[src/rtl/spi_mailbox_responder.sv]
// SPI mode-0 responder with RX/TX byte mailboxes, oversampled on clk.
// Define SPI_MBOX_ECHO_EN to add the 0x0B echo command.
module spi_mailbox_responder #(
  parameter int FIFO_DEPTH  = 8,
  parameter int SYNC_STAGES = 2
) (
  input  logic       clk,
  input  logic       reset,
  input  logic       i_FT_SCK,
  input  logic       i_FT_MOSI,
  input  logic       i_FT_CS,
  output logic       o_FT_MISO,
  input  logic       i_rx_pop,
  output logic [7:0] o_rx_data,
  output logic       o_rx_empty,
  input  logic       i_tx_push,
  input  logic [7:0] i_tx_data,
  output logic       o_tx_full,
  input  logic       i_clr_flags,
  output logic       o_irq
);

  localparam int AW = $clog2(FIFO_DEPTH);
  localparam int CW = AW + 1;

  typedef enum logic [2:0] {
    IDLE, CMD, WRITE, READ, STATUS, IGNORE, ECHO
  } state_t;

  state_t state, state_d, mode;

  logic [SYNC_STAGES-1:0] sck_sy, mosi_sy, cs_sy;
  logic sck_s, mosi_s, cs_s, sck_q, cs_q;
  logic rise, fall, cs_fall, boundary;

  logic [2:0] bit_cnt;
  logic [7:0] shin, sr, byte_in, load_val, status;
  logic       fresh, miso, ovr, unr;
  logic       load, rx_push, tx_pop, ov_set, un_set;

  logic [7:0]    rx_mem [FIFO_DEPTH];
  logic [7:0]    tx_mem [FIFO_DEPTH];
  logic [AW-1:0] rx_wp, rx_rp, tx_wp, tx_rp;
  logic [CW-1:0] rx_cnt, tx_cnt;
  logic rx_full, rx_empty, tx_full, tx_empty;
  logic rx_pop, tx_push;

  // Synchronizers follow the pins even in reset so no false edge
  // is seen when reset is released with CS already low.
  always_ff @(posedge clk) begin
    sck_sy  <= {sck_sy[SYNC_STAGES-2:0], i_FT_SCK};
    mosi_sy <= {mosi_sy[SYNC_STAGES-2:0], i_FT_MOSI};
    cs_sy   <= {cs_sy[SYNC_STAGES-2:0], i_FT_CS};
    sck_q   <= sck_s;
    cs_q    <= cs_s;
  end

  assign sck_s    = sck_sy[SYNC_STAGES-1];
  assign mosi_s   = mosi_sy[SYNC_STAGES-1];
  assign cs_s     = cs_sy[SYNC_STAGES-1];
  assign rise     = sck_s & ~sck_q;
  assign fall     = ~sck_s & sck_q;
  assign cs_fall  = ~cs_s & cs_q;
  assign boundary = rise && !cs_s && state != IDLE && bit_cnt == 3'd7;
  assign byte_in  = {shin[6:0], mosi_s};

  assign rx_full  = rx_cnt == CW'(FIFO_DEPTH);
  assign rx_empty = rx_cnt == '0;
  assign tx_full  = tx_cnt == CW'(FIFO_DEPTH);
  assign tx_empty = tx_cnt == '0;
  assign rx_pop   = i_rx_pop && !rx_empty;
  assign tx_push  = i_tx_push && !tx_full;
  assign status   = {rx_full, rx_empty, tx_full, tx_empty, ovr, unr, 2'b00};

  always_comb begin
    state_d  = state;
    mode     = state;
    load     = 1'b0;
    load_val = 8'h00;
    rx_push  = 1'b0;
    tx_pop   = 1'b0;
    ov_set   = 1'b0;
    un_set   = 1'b0;
    if (state == CMD) begin
      unique case (byte_in)
        8'h02:   mode = WRITE;
        8'h03:   mode = READ;
        8'h05:   mode = STATUS;
`ifdef SPI_MBOX_ECHO_EN
        8'h0B:   mode = ECHO;
`endif
        default: mode = IGNORE;
      endcase
    end
    if (cs_s) begin
      state_d = IDLE;
    end else if (state == IDLE) begin
      if (cs_fall) state_d = CMD;
    end else if (boundary) begin
      state_d = mode;
      load    = 1'b1;
      unique case (mode)
        WRITE: begin
          if (state == WRITE) begin
            if (rx_full) ov_set = 1'b1;
            else         rx_push = 1'b1;
          end
        end
        READ: begin
          if (tx_empty) begin
            load_val = 8'hFF;
            un_set   = 1'b1;
          end else begin
            load_val = tx_mem[tx_rp];
            tx_pop   = 1'b1;
          end
        end
        STATUS: load_val = status;
        ECHO:   if (state == ECHO) load_val = byte_in;
        default: load_val = 8'h00;
      endcase
    end
  end

  always_ff @(posedge clk) begin
    if (!reset) begin
      state   <= IDLE;
      bit_cnt <= '0;
      shin    <= '0;
      sr      <= '0;
      fresh   <= 1'b0;
      miso    <= 1'b0;
      ovr     <= 1'b0;
      unr     <= 1'b0;
    end else begin
      state <= state_d;
      ovr   <= ov_set | (ovr & ~i_clr_flags);
      unr   <= un_set | (unr & ~i_clr_flags);
      if (cs_s || state == IDLE) begin
        bit_cnt <= '0;
        shin    <= '0;
        sr      <= '0;
        fresh   <= 1'b0;
        miso    <= 1'b0;
      end else begin
        if (rise) begin
          bit_cnt <= bit_cnt + 3'd1;
          shin    <= byte_in;
        end
        // First fall after a load presents bit 7 without shifting.
        if (load) begin
          sr    <= load_val;
          fresh <= 1'b1;
        end else if (fall) begin
          if (fresh) begin
            miso  <= sr[7];
            fresh <= 1'b0;
          end else begin
            miso <= sr[6];
            sr   <= {sr[6:0], 1'b0};
          end
        end
      end
    end
  end

  always_ff @(posedge clk) begin
    if (!reset) begin
      rx_wp  <= '0;
      rx_rp  <= '0;
      rx_cnt <= '0;
      tx_wp  <= '0;
      tx_rp  <= '0;
      tx_cnt <= '0;
      for (int i = 0; i < FIFO_DEPTH; i++) rx_mem[i] <= 8'h00;
    end else begin
      if (rx_push) begin
        rx_mem[rx_wp] <= byte_in;
        rx_wp         <= rx_wp + AW'(1);
      end
      if (rx_pop) rx_rp <= rx_rp + AW'(1);
      rx_cnt <= rx_cnt + CW'(rx_push) - CW'(rx_pop);
      if (tx_push) tx_wp <= tx_wp + AW'(1);
      if (tx_pop)  tx_rp <= tx_rp + AW'(1);
      tx_cnt <= tx_cnt + CW'(tx_push) - CW'(tx_pop);
    end
  end

  always_ff @(posedge clk) begin
    if (tx_push) tx_mem[tx_wp] <= i_tx_data;
  end

  assign o_FT_MISO  = miso;
  assign o_rx_data  = rx_mem[rx_rp];
  assign o_rx_empty = rx_empty;
  assign o_tx_full  = tx_full;
  assign o_irq      = ~rx_empty;

endmodule
[config.mk]
export PLATFORM = asap7
export DESIGN_NAME = spi_mailbox_responder
export DESIGN_NICKNAME = d
export VERILOG_FILES = /design/src/rtl/spi_mailbox_responder.sv
export SDC_FILE = /design/constraint.sdc
export NUM_CORES = 1
export LEC_CHECK = 0
export ABC_AREA = 1
export BUFFER_PORTS_ARGS = -buffer_cell BUFx2_ASAP7_75t_R
export CORE_ASPECT_RATIO = 1.5
export CORE_UTILIZATION = 40
export CORNER = TC
export CTS_CLUSTER_SIZE = 14
export DETAILED_ROUTE_END_ITERATION = 7
export PLACE_DENSITY = 0.6
export SKIP_CTS_REPAIR_TIMING = 1
export SYNTH_ARGS = -nofsm -noshare
export SYNTH_HDL_FRONTEND = slang
export SYNTH_SLANG_ARGS = --single-unit
[constraint.sdc]
# times in ps, capacitances in fF
create_clock -name clk -period 700 [get_ports clk]
set_input_delay 70 -clock clk [delete_from_list [all_inputs] [get_ports clk]]
set_output_delay 70 -clock clk [all_outputs]
set_load 10 [all_outputs]
# Word level (Yosys, flattened, before mapping)

Memory sizes are Yosys's and may differ from the RTL's. A register that Yosys moved wholly into a read port is not among the register bits.
Index checks and enable logic that the tools add are counted.

Register bits: 53
RAM bits: 128
Input port bits: 16
Output and inout bits: 12
Logic and storage cells: 135
Memories kept: 2

Add/subtract/negate cells: 9
Equal/unequal tests: 15
Muxes and demuxes: 55
Bitwise gates (word level): 14
Reduce and logical (&&, ||, !) cells: 21

Memory list:

| name   | depth | width | rd ports | clocked after memory_dff | write ports | line | source |
|---|---|---|---|---|---|---|---|
| rx_mem | 8     | 8     | 1        | 1                        | 8           | 41   | `logic [7:0] rx_mem [FIFO_DEPTH];` |
| tx_mem | 8     | 8     | 1        | 1                        | 1           | 42   | `logic [7:0] tx_mem [FIFO_DEPTH];` |

Operators by type and width:

| cell                                                | number |
|---|---|
| two-way mux 8 bit                                   | 9 |
| two-way mux 1 bit                                   | 35 |
| two-way mux 3 bit                                   | 9 |
| one-hot mux 8 bit (3 select lines)                  | 1 |
| equality test 8 x 2 -> 1 bit, second input constant | 2 |
| adder 3 x 1 -> 3 bit, second input constant         | 5 |
| equality test 3 bit, second input constant          | 4 |
| equality test 3 x 2 -> 1 bit, second input constant | 3 |
| one-hot mux 3 bit (3 select lines)                  | 1 |
| adder 4 x 1 -> 4 bit                                | 2 |
| equality test 4 bit, second input constant          | 2 |
| equality test 8 x 3 -> 1 bit, second input constant | 1 |
| logical NOT 4 bit                                   | 2 |
| OR reduction 8 bit                                  | 1 |
| subtractor 4 x 1 -> 4 bit                           | 2 |
| NOT 1 bit                                           | 7 |
| AND reduction 2 bit                                 | 3 |
| AND 1 bit                                           | 5 |
| logical AND 1 bit                                   | 5 |
| nonzero test 2 bit                                  | 2 |
| OR reduction 2 bit                                  | 2 |
| equality test 3 x 1 -> 1 bit, second input constant | 1 |
| logical NOT 1 bit                                   | 3 |
| logical NOT 3 bit                                   | 1 |
| other kinds (5)                                     | 6 |

# Depth between registers and ports, before layout

Depth in word-level cells: 13
Gate-level depth with buffers: 14

# Least setup slack after synthesis

Ideal clock, no wire load.

Kind: register to register
Start point: register state[2]
End point: register tx_cnt[1]
Setup time: 17.8 ps
Data arrival time: 347.4 ps
Required time: 682.2 ps
Slack: 334.8 ps
Cell stages (with the launch flop): 12
Path buffers: 0
Period minus slack after synthesis: 365.2 ps
Path through: DFFHQNx1 > NAND2x1 > NOR2x1 > INVx1 > OAI21x1 > AND2x4 > NAND3x2 > NOR2x2 > NAND2x2 > AO21x2 > FAx1 > AND2x2

Cells in the longest elaborated chain, start to end: 8

RTL lines:

| element                      | line | source |
|---|---|---|
| from (decl)                  | 30   | `state_t state, state_d, mode;` |
| from (signal assigned)       | 136  | `state <= state_d;` |
| equality test 3 x 1 -> 1 bit | 84   | `if (state == CMD) begin` |
| two-way mux 3 bit            | 84   |  |
| equality test 3 x 2 -> 1 bit | 102  | `unique case (mode)` |
| two-way mux 1 bit            | 102  |  |
| two-way mux 1 bit            | 99   | `end else if (boundary) begin` |
| two-way mux 1 bit *          | 97   | `end else if (state == IDLE) begin` |
| two-way mux 1 bit *          | 95   | `if (cs_s) begin` |
| subtractor 4 x 1 -> 4 bit *  | 185  | `tx_cnt <= tx_cnt + CW'(tx_push) - CW'(tx_pop);` |
| to (signal assigned)         | 185  |  |
| to (decl)                    | 44   | `logic [CW-1:0] rx_cnt, tx_cnt;` |

Every way passes the cells marked *; elsewhere a longest branch is shown, timed or not.
A chain may end at the register's enable or synchronous reset.

==> run_results.csv <==
group,metric,value,unit
job,maxCapViolCount,0,
floorplan,core,320,um^2
logic_synthesis,synth_cell_type_count,39,
floorplan,dieArea,400,um^2
timing,max_slew_margin,31.0,%
place,dp_hpwl,1870,um
logic_synthesis,syn_nets,1010,
routing,routed_wl,2570,um
timing,worst_pin_slew,221,ps
critical_path,path_max_fanout,17,
critical_path,cp_num_buf_inv,2,
critical_path,path_cells,"INVx1 -> AO21x1 -> AO21x1 -> AO21x1 -> NAND2x1 -> BUFx2",
critical_path,critical_path_required,630,ps
critical_path,criticalPathCategory,"register to output pin",
finish,drive_above_1_share,15.4,%
critical_path,crit_family,"buffers and inverters",
floorplan,io_pins,28,
logic_synthesis,postSynthCellCount,992,
routing,wl_m4,116,um
routing,m2_length,937,um
floorplan,start_util,40.3,%
place,gp_congestion,0.553,
critical_path,worst_path_largest_cell_delay,106,ps
logic_synthesis,seq_area_frac_synth,42.2,%
clock_network,clk_latency,83,ps
routing,dr_wl_m3,1470,um
logic_synthesis,synth-seq-cells,187,
routing,drt_iter0_markers,147,
finish,area_growth,7.96,%
clock_network,path_clk_slew,15,ps
clock_network,cts_tree,"done",
logic_synthesis,ys_warn_count,1,
global_route,gr-total-overflow,0,
clock_network,cts_root_buf,"BUFx8",
logic_synthesis,syn_area,129,um^2
routing,drtPass1Iterations,4,
timing,fin_ws,210,ps
power,power,1.02,mW
finish,multi_input_area,66.0,um^2
global_route,grt_first_pass_wirelength,4000,um
critical_path,critPathMostFrequentCell,"AO21x1",
finish,fillerInstances,1658,
floorplan,die_h,24.0,um
timing,clock.fmax,2040,MHz
routing,drtAntennaViolNets,0,
finish,fin_nets,999,
routing,vias_per_cell,7.05,
floorplan,dieWidth,16.7,um
finish,post-route-util,43.5,%
global_route,grt_pass1_vias,7514,
min_path,hp-class,"input pin to register",
finish,final-seq-area,54.5,um^2
critical_path,endpoint_kind,"output pin",
clock_network,clk_path_buf_depth,2,
clock_network,ctsHtreeMaxLevel,4,
place,portBuffers,27,
logic_synthesis,synth_area_per_cell,0.130,um^2
power,leakage,123,nW
global_route,grt_usage,7.91,%
global_route,grt_max_degree,34,
timing,rsz0062_at_grt,"no",
timing,hold_violations,0,
timing,skew,7.77,ps
timing,fin_crit,490,ps
clock_network,cts.sinks,187,
routing,drcViolationCount,0,
critical_path,critPathLaunchType,"register",
critical_path,arrival,420,ps
timing,setup-tns-final,0,ps
power,cellPowerDensity,7310,nW/um^2
routing,wl_per_cell,2.22,um
timing,whs,9.13,ps
floorplan,rows,81,
routing,highest_layer,"M5",
finish,insertedDiodeCount,0,
power,ir_worst_vdd,0.00202,V
status,status,"completed",
place,pre_cts_slack,288,ps
timing,setup_viol,0,
timing,drv_slew,0,
routing,vias,8155,
clock_network,cts_made_buffers,17,
timing,fin_crit_sh,70.0,%
critical_path,critical_path.slowest_cell,"DFFHQNx1",
routing by layer:
| layer | vias to the layer above | GRT usage, % |
|---|---|---|
| M1 | 3328 | - |
| M3 | 277 | 18.7 |
| M7 | - | 0 |
| M4 | 34 | 1.71 |
| M2 | 4516 | 15.6 |
| M6 | 0 | 0 |
| M5 | 0 | 1.84 |
area by class of cell:
cell class,count,area share [%]
inverters,73,2.31
flip-flops and latches,187,39.1
clock inverters,12,1.72
well taps,162,3.39
clock buffers,20,4.35
multi-input cells,669,47.3
repair buffers,33,1.76
path summary, 6_finish.rpt:
path / start / to / slack, ps / depth (start not counted)
worst max-delay path: register / o_rx_data[0] / 210 / 6
worst min register to register: sck_sy[0]$_DFF_P_ / sck_sy[1]$_DFF_P_ / 43 / 1
worst max register to register: shin[2]$_SDFFE_PP0P_ / tx_cnt[1]$_SDFF_PN0_ / 289 / 11
worst min-delay path: i_FT_MOSI / mosi_sy[0]$_DFF_P_ / 9 / 2
placed cells by master (no fill, tap or decap), types with 7 or more instances in the layout:
cell      count
OR4x1        18
OAI21x1      57
OAI22x1      18
AND3x1       33
NAND2x2      12
BUFx2        30
INVx1        71
NOR2x2        7
AOI21x1      20
NAND2x1      62
OA21x2       15
AO21x1      260
BUFx16f      16
NOR2x1       95
AND2x2       30
DFFHQNx1    187
cells by family (layout without fill, tap and decap cells):
kind of cell,count (synthesis),in the layout,share of synthesized area [%]
buffers and inverters,136,138,6.64
AOI/OAI and AO/OA,382,382,29.2
DFF,187,187,42.2
adders and majority gates,2,2,0.316
xor gates and xnor gates,5,5,0.621
and+or+nand+nor,280,280,20.9
report_power, final:
group,internal [mW],switching (mW)
clock network,0.197,0.147
registers,0.401,0.0375
logic,0.116,0.120
total,0.714,0.305
registers in the layout, indices dropped and copies added, names as in the netlist, 3 cells and up, named ones only:
signal   cells
shin         7
tx_wp        3
tx_mem      64
rx_wp        3
sr           8
tx_rp        3
rx_mem      64
bit_cnt      3
tx_cnt       4
rx_cnt       4
state        3
rx_rp        3
synthesized netlist by cell type (all sizes together):
cell type	count	share of area, %
AO21	261	18
OAI21	57	5.2
OA21	15	1.2
AO221	2	0.23
OAI22	18	2.0
AOI22	1	0.11
XOR2	1	0.12
AO32	1	0.090
NOR3	3	0.37
AND2	35	2.6
NOR2	102	7.2
AND3	39	2.9
NAND3	3	0.47
BUF	63	4.1
OR4	18	1.4
AND4	1	0.079
AOI211	1	0.14
AOI221	2	0.32
AO31	1	0.18
OA22	1	0.11
DFFHQN	187	42
OA211	2	0.18
FA	2	0.32
XNOR2	4	0.50
AOI21	20	1.8
INV	73	2.5
OR3	5	0.34
NAND2	74	5.6
per-stage QoR:
step / area, um^2 / std cells
finish: 139 / 1156
global route: 139 / 1156
CTS: 139 / 1153
detailed placement: 131 / 1121
global placement: 131 / 1121
floorplan: 129 / 992
Note: power is estimated with default switching activity, not from simulation.
